<file path="config.mk">
export PLATFORM = asap7
export DESIGN_NAME = vga_timing_recover
export DESIGN_NICKNAME = d
export VERILOG_FILES = /design/src/rtl/vga_timing_recover.sv
export SDC_FILE = /design/constraint.sdc
export NUM_CORES = 1
export LEC_CHECK = 0
export BUFFER_PORTS_ARGS = -buffer_cell BUFx2_ASAP7_75t_R
export CORE_ASPECT_RATIO = 1.2
export CORE_UTILIZATION = 55
export CORNER = WC
export DETAILED_ROUTE_END_ITERATION = 7
export PLACE_DENSITY = 0.76
export SYNTH_ARGS = -nofsm -noshare
export SYNTH_HDL_FRONTEND = slang
export SYNTH_SLANG_ARGS = --single-unit
</file>
<file path="constraint.sdc">
# times in ps, capacitances in fF
create_clock -name dot_clock -period 900 [get_ports dot_clock]
set_input_delay 180 -clock dot_clock [delete_from_list [all_inputs] [get_ports dot_clock]]
set_output_delay 180 -clock dot_clock [all_outputs]
set_load 0.5 [all_outputs]
</file>
<file path="src/rtl/vga_timing_recover.sv">
// Rebuilds col/row/active from a VGA sync/blank stream and measures its timing.
// Asserts locked once LOCK_FRAMES consecutive frames repeat the same measurements.
module vga_timing_recover #(
  parameter int HBITS       = 10,
  parameter int VBITS       = 10,
  parameter bit HSYNC_POL   = 1'b1,
  parameter bit VSYNC_POL   = 1'b1,
  parameter int LOCK_FRAMES = 2
) (
  input  logic             dot_clock,
  input  logic             reset,
  input  logic             hsync,
  input  logic             hblank,
  input  logic             vsync,
  input  logic             vblank,
  output logic [HBITS-1:0] col,
  output logic [VBITS-1:0] row,
  output logic             active,
  output logic             frame_start,
  output logic             locked,
  output logic [HBITS-1:0] h_total,
  output logic [HBITS-1:0] h_active,
  output logic [HBITS-1:0] h_sync,
  output logic [VBITS-1:0] v_total,
  output logic [VBITS-1:0] v_active,
  output logic [VBITS-1:0] v_sync
);

  localparam int SIXW = 3*HBITS + 3*VBITS;
  localparam logic [3:0] LOCK_MAX = 4'(LOCK_FRAMES);

  typedef struct packed {
    logic hs;   // hsync at its asserted level
    logic hb;
    logic vs;   // vsync at its asserted level
    logic vb;
  } sync_t;

  function automatic logic [HBITS-1:0] inc_h(input logic [HBITS-1:0] a, input logic en);
    return (en && (a != '1)) ? a + HBITS'(1) : a;
  endfunction

  function automatic logic [VBITS-1:0] inc_v(input logic [VBITS-1:0] a, input logic en);
    return (en && (a != '1)) ? a + VBITS'(1) : a;
  endfunction

  sync_t s1_reg, s1_next;
  logic  s1d_hb_reg, s1d_vb_reg;

  logic [HBITS-1:0] dot_cnt_reg, dot_cnt_next;
  logic [HBITS-1:0] act_cnt_reg, act_cnt_next;
  logic [HBITS-1:0] hs_cnt_reg, hs_cnt_next;
  logic [VBITS-1:0] line_cnt_reg, line_cnt_next;
  logic [VBITS-1:0] vact_cnt_reg, vact_cnt_next;
  logic [VBITS-1:0] vs_cnt_reg, vs_cnt_next;

  logic             h_seen_reg, h_seen_next;
  logic             v_seen_reg, v_seen_next;
  logic             ref_valid_reg, ref_valid_next;
  logic             frame_bad_reg, frame_bad_next;
  logic             stored_valid_reg, stored_valid_next;
  logic [3*HBITS-1:0] ref_reg, ref_next;
  logic [SIXW-1:0]  stored_reg, stored_next;
  logic [3:0]       match_cnt_reg, match_cnt_next;

  logic [HBITS-1:0] col_reg, col_next;
  logic [VBITS-1:0] row_reg, row_next;
  logic             active_reg, active_next;
  logic             frame_start_reg, frame_start_next;
  logic             locked_reg, locked_next;
  logic [HBITS-1:0] h_total_reg, h_total_next;
  logic [HBITS-1:0] h_active_reg, h_active_next;
  logic [HBITS-1:0] h_sync_reg, h_sync_next;
  logic [VBITS-1:0] v_total_reg, v_total_next;
  logic [VBITS-1:0] v_active_reg, v_active_next;
  logic [VBITS-1:0] v_sync_reg, v_sync_next;

  logic             line_end, frame_end, act_line, timeout;
  logic             h_meas, v_meas, h_mismatch, frame_bad_now;
  logic [3*HBITS-1:0] line_meas;
  logic [VBITS-1:0] fin_lines, fin_vact, fin_vsync;
  logic [SIXW-1:0]  six_new;

  always_comb begin
    s1_next.hs = (hsync == HSYNC_POL);
    s1_next.hb = hblank;
    s1_next.vs = (vsync == VSYNC_POL);
    s1_next.vb = vblank;

    line_end  = s1_reg.hb & ~s1d_hb_reg;
    frame_end = s1_reg.vb & ~s1d_vb_reg;
    // The vblank value before this cycle decides whether the finishing line was active.
    act_line  = line_end & ~s1d_vb_reg;
    timeout   = (~line_end & (dot_cnt_reg == '1)) | (~frame_end & (line_cnt_reg == '1));

    h_meas     = line_end & h_seen_reg;
    v_meas     = frame_end & v_seen_reg;
    line_meas  = {dot_cnt_reg, act_cnt_reg, hs_cnt_reg};
    h_mismatch = h_meas & ref_valid_reg & (line_meas != ref_reg);
    frame_bad_now = frame_bad_reg | h_mismatch;

    // A line end coinciding with the frame end still belongs to the finishing frame.
    fin_lines = inc_v(line_cnt_reg, line_end);
    fin_vact  = inc_v(vact_cnt_reg, act_line);
    fin_vsync = inc_v(vs_cnt_reg, line_end & s1_reg.vs);

    dot_cnt_next  = line_end ? HBITS'(1) : inc_h(dot_cnt_reg, 1'b1);
    act_cnt_next  = line_end ? '0 : inc_h(act_cnt_reg, ~s1_reg.hb);
    hs_cnt_next   = line_end ? HBITS'(s1_reg.hs) : inc_h(hs_cnt_reg, s1_reg.hs);
    line_cnt_next = frame_end ? '0 : inc_v(line_cnt_reg, line_end);
    vact_cnt_next = frame_end ? '0 : inc_v(vact_cnt_reg, act_line);
    vs_cnt_next   = frame_end ? '0 : inc_v(vs_cnt_reg, line_end & s1_reg.vs);

    h_total_next  = h_meas ? dot_cnt_reg : h_total_reg;
    h_active_next = h_meas ? act_cnt_reg : h_active_reg;
    h_sync_next   = h_meas ? hs_cnt_reg  : h_sync_reg;
    v_total_next  = v_meas ? fin_lines : v_total_reg;
    v_active_next = v_meas ? fin_vact  : v_active_reg;
    v_sync_next   = v_meas ? fin_vsync : v_sync_reg;

    h_seen_next    = timeout ? 1'b0 : (line_end ? 1'b1 : h_seen_reg);
    v_seen_next    = timeout ? 1'b0 : (frame_end ? 1'b1 : v_seen_reg);
    ref_next       = (h_meas & ~ref_valid_reg) ? line_meas : ref_reg;
    ref_valid_next = frame_end ? 1'b0 : (h_meas ? 1'b1 : ref_valid_reg);
    frame_bad_next = frame_end ? 1'b0 : frame_bad_now;

    six_new = {h_total_next, h_active_next, h_sync_next, fin_lines, fin_vact, fin_vsync};
    stored_next       = v_meas ? six_new : stored_reg;
    stored_valid_next = timeout ? 1'b0 : (v_meas ? 1'b1 : stored_valid_reg);

    match_cnt_next = match_cnt_reg;
    if (timeout) begin
      match_cnt_next = '0;
    end else if (v_meas) begin
      if (stored_valid_reg && (six_new == stored_reg) && !frame_bad_now)
        match_cnt_next = (match_cnt_reg >= LOCK_MAX) ? LOCK_MAX : match_cnt_reg + 4'd1;
      else
        match_cnt_next = '0;
    end
    locked_next = (match_cnt_next == LOCK_MAX);

    col_next = s1_reg.hb ? col_reg : (s1d_hb_reg ? '0 : inc_h(col_reg, 1'b1));
    row_next = frame_end ? '0 : inc_v(row_reg, act_line);
    active_next      = ~timeout & ~s1_reg.hb & ~s1_reg.vb;
    frame_start_next = frame_end;
  end

  always_ff @(posedge dot_clock) begin
    if (reset) begin
      s1_reg           <= '0;
      s1d_hb_reg       <= 1'b0;
      s1d_vb_reg       <= 1'b0;
      dot_cnt_reg      <= '0;
      act_cnt_reg      <= '0;
      hs_cnt_reg       <= '0;
      line_cnt_reg     <= '0;
      vact_cnt_reg     <= '0;
      vs_cnt_reg       <= '0;
      h_seen_reg       <= 1'b0;
      v_seen_reg       <= 1'b0;
      ref_valid_reg    <= 1'b0;
      frame_bad_reg    <= 1'b0;
      stored_valid_reg <= 1'b0;
      ref_reg          <= '0;
      stored_reg       <= '0;
      match_cnt_reg    <= '0;
      col_reg          <= '0;
      row_reg          <= '0;
      active_reg       <= 1'b0;
      frame_start_reg  <= 1'b0;
      locked_reg       <= 1'b0;
      h_total_reg      <= '0;
      h_active_reg     <= '0;
      h_sync_reg       <= '0;
      v_total_reg      <= '0;
      v_active_reg     <= '0;
      v_sync_reg       <= '0;
    end else begin
      s1_reg           <= s1_next;
      s1d_hb_reg       <= s1_reg.hb;
      s1d_vb_reg       <= s1_reg.vb;
      dot_cnt_reg      <= dot_cnt_next;
      act_cnt_reg      <= act_cnt_next;
      hs_cnt_reg       <= hs_cnt_next;
      line_cnt_reg     <= line_cnt_next;
      vact_cnt_reg     <= vact_cnt_next;
      vs_cnt_reg       <= vs_cnt_next;
      h_seen_reg       <= h_seen_next;
      v_seen_reg       <= v_seen_next;
      ref_valid_reg    <= ref_valid_next;
      frame_bad_reg    <= frame_bad_next;
      stored_valid_reg <= stored_valid_next;
      ref_reg          <= ref_next;
      stored_reg       <= stored_next;
      match_cnt_reg    <= match_cnt_next;
      col_reg          <= col_next;
      row_reg          <= row_next;
      active_reg       <= active_next;
      frame_start_reg  <= frame_start_next;
      locked_reg       <= locked_next;
      h_total_reg      <= h_total_next;
      h_active_reg     <= h_active_next;
      h_sync_reg       <= h_sync_next;
      v_total_reg      <= v_total_next;
      v_active_reg     <= v_active_next;
      v_sync_reg       <= v_sync_next;
    end
  end

  assign col         = col_reg;
  assign row         = row_reg;
  assign active      = active_reg;
  assign frame_start = frame_start_reg;
  assign locked      = locked_reg;
  assign h_total     = h_total_reg;
  assign h_active    = h_active_reg;
  assign h_sync      = h_sync_reg;
  assign v_total     = v_total_reg;
  assign v_active    = v_active_reg;
  assign v_sync      = v_sync_reg;

endmodule

</file>
==> flow_summary.json, run 1 <==
{
  "largest_reg_flops": 60,
  "firstDrtPassIters": 4,
  "finalWeightedCongestion": 0.585,
  "slowest_stage": "DFFHQNx1",
  "fin_crit_ps": 726,
  "m2Wirelength_mm": 1.27,
  "dr_wl_m3_mm": 1.79,
  "grt_pass1_wl_mm": 5.34,
  "async_flop_share_pct": 0,
  "insertion_delay_ps": 146,
  "crit_arrival_ps": 866,
  "dp_worst_setup_slack_ps": 183,
  "area_delta_synth_final_pct": 2.19,
  "syn_inst": 1385,
  "outcome": "finished clean",
  "die-height_microns": 21.4,
  "hold_viol_final": 0,
  "worst_slew_pin_slew_ps": 263,
  "multiInputGateArea_sq_um": 86.5,
  "cts_buffers": 26,
  "seq_area_sq_um": 63.6,
  "cp_max_fo": 29,
  "final_nets": 1324,
  "mostFrequentLayoutCell": "DFFHQNx1",
  "power_density_nw_per_um2": 2710,
  "start_util_pct": 55.8,
  "routed_wl_mm": 3.48,
  "drtAntennaViolNets": 0,
  "cts_buffer_depth": 3,
  "synth_fp_nets": 1391,
  "initialDrtViolationCount": 257,
  "pin_count": 89,
  "route.detailed.drc": 0,
  "synth_area_sq_um": 172,
  "min_path_type": "primary input to register",
  "fillCellCount": 1663,
  "rsz0062_at_grt": "false",
  "die_x_microns": 18.1,
  "worstPathCellList": "INVx2 > BUFx2 > AND2x2 > AO32x1 > OR2x2 > AND4x1 > AND5x2 > AND4x1 > AND4x1 > AOI211x1 > AND3x2",
  "ys_seq_area_share_pct": 36.9,
  "cts_root_buffer": "BUFx4",
  "postCtsSetupBuffers": 0,
  "clock-sinks": 218,
  "hpwl_mm": 2.53,
  "cts.repair.resized": 0,
  "setup_violations": 0,
  "synth_area_leaders": "DFFHQNx1 (37%), BUFx2 (7.9%), XNOR2x2 (6.7%)",
  "finalMaxSlewViolations": 0,
  "clock_skew_ps": 12.2,
  "slew_headroom_pct": 17.8,
  "worst_slack_ps": 174,
  "fp.dieArea_sq_um": 388,
  "final_cell_mix": "DFFHQNx1 (217), INVx1 (164), NAND2x1 (108)",
  "clk_pin_slew_ps": 24,
  "diodes": 0,
  "synthFlopType": "DFFHQNx1",
  "critPathMaxStageDelay_ps": 125,
  "worst_path_most_repeated_cell": "AND4x1",
  "avgSynthCellArea_sq_um": 0.124,
  "crit_type": "register to register",
  "grt_usage_pct": 10.6,
  "max_cap_viol_count": 0,
  "clock.fmax_mhz": 1380,
  "overflow": 0,
  "yosysTopAreaCell": "DFFHQNx1",
  "ir_drop_v": 0.00182,
  "drive_gt1_share_pct": 35.1,
  "final_cells": 1480,
  "synth_top_area_share_pct": 36.9,
  "cts_tree": "done",
  "avgRoutedWirePerCell_microns": 2.35,
  "vias": 11300,
  "startpoint_type": "register",
  "grt_max_degree": 69,
  "p_leak_nw": 2420,
  "ys_ff_latch": 218,
  "yosys_warnings": 1,
  "routed-wl-m4_microns": 315,
  "grt_pass1_vias": 10300,
  "viasPerCell": 7.64,
  "tns_ps": 0,
  "cts.htree.levels": 1,
  "yosysUniqueCellTypes": 48,
  "crit_path_end_kind": "register",
  "portBuffers": 88,
  "cp.required_ps": 1040,
  "holdBufCountCts": 0,
  "rows": 71,
  "dp.cells": 1432,
  "fin_crit_sh_pct": 80.7,
  "core_sq_um": 308
}
## Yosys cell counts, types with 2 or more instances
| master | n |
|---|---|
| OR2x2 | 24 |
| AND2x2 | 56 |
| OA211x2 | 98 |
| AOI21x1 | 17 |
| AOI211x1 | 4 |
| NAND3x1 | 2 |
| AND5x1 | 7 |
| OR5x2 | 2 |
| OA22x2 | 3 |
| AO22x1 | 7 |
| XNOR2x2 | 72 |
| AO31x2 | 3 |
| OA21x2 | 32 |
| NAND2x1 | 108 |
| BUFx3 | 2 |
| NOR3x1 | 8 |
| OA221x2 | 2 |
| AO21x2 | 2 |
| INVx1 | 166 |
| OAI21x1 | 22 |
| DFFHQNx1 | 218 |
| AOI22x1 | 5 |
| BUFx4f | 2 |
| AO221x1 | 2 |
| AO21x1 | 52 |
| AO211x2 | 3 |
| BUFx6f | 4 |
| AO32x1 | 3 |
| AND4x1 | 43 |
| XOR2x2 | 11 |
| OR4x1 | 26 |
| OR5x1 | 10 |
| NOR2x1 | 76 |
| AOI221x1 | 2 |
| OR3x1 | 50 |
| AND3x1 | 43 |
| BUFx2 | 187 |
## report_power, final
group	internal, mW	total [mW]	switching (mW)
combinational	0.0238	0.0486	0.0231
clock	0.107	0.187	0.0801
sequential	0.234	0.241	0.00601
total	0.365	0.476	0.109
## cell families after synthesis
group,count (synthesis),share of synthesized area (%)
compound gates,259,17.4
xor+xnor,84,7.83
simple gates,461,25.0
buf+inv,363,12.8
flops,218,36.9
## per-layer routing
| metal | GRT usage, % | vias up | share of wire (%) |
|---|---|---|---|
| M1 | - | 4386 | - |
| M2 | 23.8 | 6200 | 36 |
| M3 | 23.1 | 605 | 51 |
| M4 | 2.06 | 114 | 9.0 |
| M5 | 2.44 | 0 | 3.1 |
| M6 | 0 | 0 | 0 |
| M7 | 0 | - | 0 |
## layout make-up
cell class / instances / share of cell area (%)
tap: 142 / 2.35
clock buffer: 48 / 3.85
multi-input combinational: 804 / 49.2
sequential: 218 / 36.1
inverter: 168 / 4.23
timing repair buffer: 100 / 4.22
## per-stage QoR
| step | hold slack, ps | area [sq um] | total power, mW | utilization, % |
|---|---|---|---|---|
| 2_1_floorplan | 80.1 | 172 | 0.292 | - |
| 3_3_place_gp | 84.8 | 169 | 0.296 | 54.8 |
| 3_5_place_dp | 84.6 | 169 | 0.297 | 54.8 |
| 4_1_cts | 60.6 | 176 | 0.477 | 57.0 |
| 5_1_grt | 52.5 | 176 | 0.488 | 57.0 |
| 6_report | 63.6 | 176 | 0.476 | 57.0 |
## critical path, delay by kind of cell (launching register included)
| kind | cells | cell delay [ps] |
|---|---|---|
| AO/OA/AOI/OAI | 2 | 91 |
| buffers and inverters | 2 | 125 |
| flip-flops | 1 | 125 |
| AND/OR/NAND/NOR | 7 | 376 |
## path summary, 6_finish.rpt
path | from | end | slack (ps) | depth (start not counted)
max | s1_reg[2]$_SDFF_PP0_ | locked$_SDFF_PP0_ | 174 | 11
min | vsync | s1_reg[1]$_SDFF_PP0_ | 64 | 2
max reg2reg | s1_reg[2]$_SDFF_PP0_ | locked$_SDFF_PP0_ | 174 | 11
min reg2reg | col[9]$_SDFFE_PP0P_ | col[8]$_SDFFE_PP0P_ | 85 | 1
Power figures use the tool's default switching activity.
==> inputs of run 2 (changes only) <==
Settings changed: PLACE_DENSITY 0.76 to 0.79.
Clock period 900 ps to 630 ps, I/O delays scaled along.
==> run 2 against run 1 <==
Net effect: the flow now finishes with violations (setup timing); sequential power rose by 42%; first-iteration DRC count rose by 53%; non-clock buffer count rose by 99; hold slack got worse by 51 ps; largest cell class unchanged; wire length rose by 3.7%; total power rose by 41%.
==> flow_summary.json, run 2 (same netlist as run 1, synthesis figures left out) <==
{
  "post-route-util_pct": 59.8,
  "crit_buf_inv": 2,
  "firstDrtPassIters": 4,
  "share_seq_of_total_power_pct": 51.1,
  "fin_crit_ps": 634,
  "crit_arrival_ps": 767,
  "final_nets": 1424,
  "grt_pass1_vias": 10800,
  "slew_headroom_pct": 33.7,
  "core_sq_um": 308,
  "drive_gt1_share_pct": 40.3,
  "power_density_nw_per_um2": 3630,
  "grt_usage_pct": 10.9,
  "cp_top_family": "simple AND/OR/NAND/NOR gates",
  "avgRoutedWirePerCell_microns": 2.29,
  "cp_max_fo": 16,
  "internal-power_uw": 512,
  "worst_path_most_repeated_cell": "AND4x1",
  "die-height_microns": 21.4,
  "rsz0062_at_grt": "true",
  "grt_pass1_wl_mm": 5.47,
  "worst_slew_pin_slew_ps": 212,
  "cts.htree.levels": 1,
  "hold_start": "hsync",
  "clock-sinks": 218,
  "cp.required_ps": 763,
  "place_area_sq_um": 176,
  "crit_path_end_kind": "register",
  "insertion_delay_ps": 142,
  "r2r-start": "s1_reg[2]$_SDFF_PP0_",
  "fin_crit_sh_pct": 101,
  "pin_count": 89,
  "worstPathCellList": "OR3x2 > BUFx6f > BUFx12f > AO21x1 > XNOR2x2 > AND4x2 > AND3x1 > AND4x1 > AND4x1 > AOI211x1 > AND3x2",
  "portBuffers": 88,
  "p_leak_nw": 2620,
  "start_util_pct": 55.8,
  "failed_checks": "setup timing",
  "area_delta_synth_final_pct": 7.23,
  "hold_viol_final": 0,
  "outcome": "finished with violations",
  "cts_buffer_depth": 3,
  "viasPerCell": 7.49,
  "power_frac_clock_pct": 37.6,
  "finalMaxSlewViolations": 0,
  "slowest_stage": "DFFHQNx1",
  "final_cell_mix": "DFFHQNx1 (217), BUFx2 (189), INVx1 (164)",
  "hpwl_mm": 2.67,
  "fp.dieArea_sq_um": 388,
  "max_cap_viol_count": 0,
  "drtAntennaViolNets": 0,
  "critPathMaxStageDelay_ps": 102,
  "clock_skew_ps": 10.5,
  "mostFrequentLayoutCell": "DFFHQNx1",
  "rows": 71,
  "clk_pin_slew_ps": 24,
  "setup_violations": 1,
  "cts_buffers": 27,
  "cts_tree": "done",
  "grt_max_degree": 52,
  "crit_type": "register to register",
  "route.detailed.drc": 0,
  "largest_reg_flops": 60,
  "startpoint_type": "register",
  "overflow": 0,
  "die_x_microns": 18.1,
  "crit_start": "s1_reg[2]$_SDFF_PP0_",
  "design_area_sq_um": 185,
  "min_path_type": "primary input to register",
  "cts_root_buffer": "BUFx4",
  "comb_power_share_pct": 11.3,
  "initialDrtViolationCount": 393,
  "swShare_pct": 23.3,
  "ir_drop_v": 0.00205,
  "holdBufCountCts": 0,
  "vias": 11800,
  "diodes": 0,
  "finalWeightedCongestion": 0.597,
  "clock.fmax_mhz": 1580,
  "p_switching_uw": 156,
  "routed_wl_mm": 3.61,
  "worst_slack_ps": -3.80
}
run 2: cell types whose count changed in the layout (fill, tap and decap cells not counted), sizes merged:
cell,previous run,this run
BUF,148,246
run 2: per-stage QoR:
stage | power (mW) | TNS [ps] | setup slack, ps | hold WS, ps | instances
6_report | 0.670 | -3.80 | -3.80 | 13.1 | 1578
5_1_grt | 0.684 | -5.96 | -5.96 | 3.75 | 1578
3_3_place_gp | 0.426 | 0 | 5.22 | 82.3 | 1511
3_5_place_dp | 0.426 | -0.562 | -0.562 | 85.2 | 1511
4_1_cts | 0.668 | 0 | 0.217 | 9.17 | 1563
2_1_floorplan | 0.416 | 0 | 0.485 | 80.1 | 1385
run 2: final timing paths:
kind / to / slack [ps] / cells past startpoint
setup / recovery: locked$_SDFF_PP0_ / -4 / 11
hold / removal: s1_reg[3]$_SDFF_PP0_ / 13 / 2
setup reg to reg: locked$_SDFF_PP0_ / -4 / 11
hold reg to reg: col[8]$_SDFFE_PP0P_ / 82 / 1
run 2: power by group through the flow:
stage / clock network, mW / logic [mW] / registers, mW
detailed placement: 0 / 0.0729 / 0.353
floorplan: 0 / 0.0645 / 0.352
global route: 0.263 / 0.0783 / 0.343
finish: 0.252 / 0.0755 / 0.342
global placement: 0 / 0.0725 / 0.353
CTS: 0.252 / 0.0736 / 0.342
run 2: repair_timing:
| action | 4_1_cts | 5_1_grt |
|---|---|---|
| cloned | 1 | 0 |
| setup endpoints to repair | 1 | 2 |
| pin swaps | 0 | 20 |
| setup buffers | 4 | 16 |
| gates resized for setup | 5 | 25 |
run 2: worst reg2reg max path: stages (launching register included):
cell and delay [ps]:
DFFHQNx1 102, OR3x2 80, BUFx6f 37, BUFx12f 29
AO21x1 54, XNOR2x2 51, AND4x2 54, AND3x1 42
AND4x1 56, AND4x1 58, AOI211x1 21, AND3x2 41
run 2: layer usage:
layer	wire [microns]	global-route usage [%]	vias up
M1	-	-	4583
M2	1260	23.4	6453
M3	1950	25.0	690
M4	318	1.89	98
M5	85	1.92	0
M6	0	0	0
M7	0	0	-
run 2: final cells by class:
cell class	instances	area, sq um
Clock buffer	47	6.27
Fill cell	1604	124
Inverter	168	7.44
Multi-Input combinational cell	804	87.1
Sequential cell	218	63.6
Tap cell	142	4.14
Timing Repair Buffer	199	16.0
==> inputs of run 3 (changes only) <==
Settings changed: PLACE_DENSITY 0.79 to 0.76.
Clock period 630 ps to 610 ps, I/O delays scaled along.
==> run 3 against run 2 <==
Net effect: the flow still finishes with violations (setup timing); clock skew grew 0.70 ps; setup slack lost 12 ps; wire length grew 0.28%; count of clock-buffer cells in the layout is the same; non-clock buffer count grew 13; fmax grew 1.2%; final area grew 0.18%; sequential power grew 3%; critical path type unchanged; critical endpoint unchanged; largest cell class unchanged.
==> flow_summary.json, run 3 (same netlist as run 1, synthesis figures left out) <==
{
  "r2r-start": "vs_cnt_reg[1]$_SDFF_PP0_",
  "hold_start": "hblank",
  "finalMaxSlewViolations": 0,
  "pin_count": 89,
  "overflow": 0,
  "crit_start": "vs_cnt_reg[1]$_SDFF_PP0_",
  "fin_crit_ps": 626,
  "crit_type": "register to register",
  "grt_max_degree": 53,
  "cts_buffers": 27,
  "routed_wl_mm": 3.62,
  "p_leak_nw": 2620,
  "min_path_type": "primary input to register",
  "die_x_microns": 18.1,
  "fin_hold_ws_ps": 16.8,
  "clock_skew_ps": 11.2,
  "crit_path_end_kind": "register",
  "worst_slew_pin_slew_ps": 237,
  "cts_buffer_depth": 3,
  "ir_drop_v": 0.00244,
  "mostFrequentLayoutCell": "DFFHQNx1",
  "portBuffers": 88,
  "power_density_nw_per_um2": 3820,
  "rrSetupSlack_ps": -16,
  "viasPerCell": 7.42,
  "avgRoutedWirePerCell_microns": 2.27,
  "cp.required_ps": 742,
  "drive_gt1_share_pct": 40.2,
  "clock-sinks": 218,
  "m2Wirelength_mm": 1.29,
  "core_sq_um": 308,
  "routed-wl-m4_microns": 316,
  "rsz0062_at_grt": "true",
  "diodes": 0,
  "setup_violations": 2,
  "dp_worst_setup_slack_ps": -12.3,
  "cts_root_buffer": "BUFx4",
  "initialDrtViolationCount": 294,
  "insertion_delay_ps": 143,
  "failed_checks": "setup timing",
  "crit_arrival_ps": 758,
  "worst_slack_ps": -16.0,
  "dr_wl_m3_mm": 1.92,
  "reg2reg_to": "locked$_SDFF_PP0_",
  "area_delta_synth_final_pct": 7.42,
  "grt_usage_pct": 11.1,
  "firstDrtPassIters": 4,
  "final_nets": 1437,
  "final_cell_mix": "DFFHQNx1 (217), BUFx2 (195), INVx1 (164)",
  "fin_crit_sh_pct": 103,
  "cts.htree.levels": 1,
  "grt_pass1_vias": 11000,
  "startpoint_type": "register",
  "crit_end": "locked$_SDFF_PP0_",
  "clock.fmax_mhz": 1600,
  "outcome": "finished with violations",
  "finalWeightedCongestion": 0.625,
  "start_util_pct": 55.8,
  "hpwl_mm": 2.69,
  "grt_pass1_wl_mm": 5.60,
  "cts_tree": "done",
  "worst-r2r-cell-count": 11,
  "drtAntennaViolNets": 0,
  "die-height_microns": 21.4,
  "rows": 71,
  "route.detailed.drc": 0,
  "fp.dieArea_sq_um": 388,
  "hold_viol_final": 0,
  "vias": 11800,
  "clk_pin_slew_ps": 24,
  "max_cap_viol_count": 0,
  "largest_reg_flops": 60,
  "slew_headroom_pct": 26.0,
  "cp_max_fo": 6
}
==> run 3: changes by cell type in the layout (fill, tap and decap cells not counted), moves of 4 or more <==
cell	delta
AO21x1	+4
AO21x2	-4
BUFx2	+6
BUFx3	+8
BUFx4f	+5
BUFx6f	-7
==> run 3: cell type report <==
| type | count | area, sq um |
|---|---|---|
| flip-flops and latches | 218 | 63.6 |
| multi-input cells | 804 | 86.6 |
| fillers | 1663 | 124 |
| well taps | 142 | 4.14 |
| repair buffers | 212 | 16.4 |
| inverters | 168 | 7.44 |
| clock buffers | 47 | 6.71 |
==> run 3: worst min path at each step <==
stage / endpoint / slack [ps] / cells past startpoint
final: s1_reg[2]$_SDFF_PP0_ / 17 / 2
after global routing: s1_reg[2]$_SDFF_PP0_ / 5 / 2
after CTS: s1_reg[3]$_SDFF_PP0_ / 4 / 2
after detailed placement: col[8]$_SDFFE_PP0P_ / 84 / 1
after global placement: col[8]$_SDFFE_PP0P_ / 82 / 1
after floorplan: col[8]$_SDFFE_PP0P_ / 80 / 1
==> run 3: worst max-delay path, stage by stage (launching register included) <==
cell      delay, ps
DFFHQNx1         81
OR5x2            95
OR4x1            73
BUFx6f           40
NOR3x1           32
OA21x2           42
OA221x2          32
AND4x1           46
AND4x1           51
AND4x1           59
AOI211x1         23
AND3x2           41
==> run 3: timing repair <==
item                       4_1_cts  5_1_grt
pin swaps                       10        2
hold endpoints to repair         0        3
resized for setup               12        2
hold buffers                     0        3
gates cloned                     0        1
setup endpoints to repair        3        3
setup buffers                    5        2
==> run 3: power breakdown <==
part | total [mW] | internal, mW | switching, mW | leakage (nW)
combinational | 0.0786 | 0.0391 | 0.0376 | 1940
sequential | 0.353 | 0.345 | 0.00743 | 559
clock | 0.274 | 0.156 | 0.117 | 120
==> run 3: through the flow <==
step,setup TNS (ps),power (mW),cell area [sq um],utilization (%),cells
after floorplan,-36.6,0.430,172,-,1385
after global placement,-4.13,0.441,177,57.4,1533
after detailed placement,-19.9,0.441,177,57.4,1533
after CTS,-2.14,0.706,184,59.8,1585
after global routing,-38.9,0.723,185,59.9,1591
final,-21.1,0.706,185,59.9,1591
==> run 3: routing by layer <==
layer / vias to the layer above / GRT usage [%] / part of all wire [%]
M7: - / 0.116 / 0.11
M6: 2 / 0.0330 / 0.028
M5: 2 / 2.03 / 2.5
M4: 105 / 2.11 / 8.7
M3: 678 / 24.9 / 53
M2: 6412 / 24.1 / 36
M1: 4611 / - / -
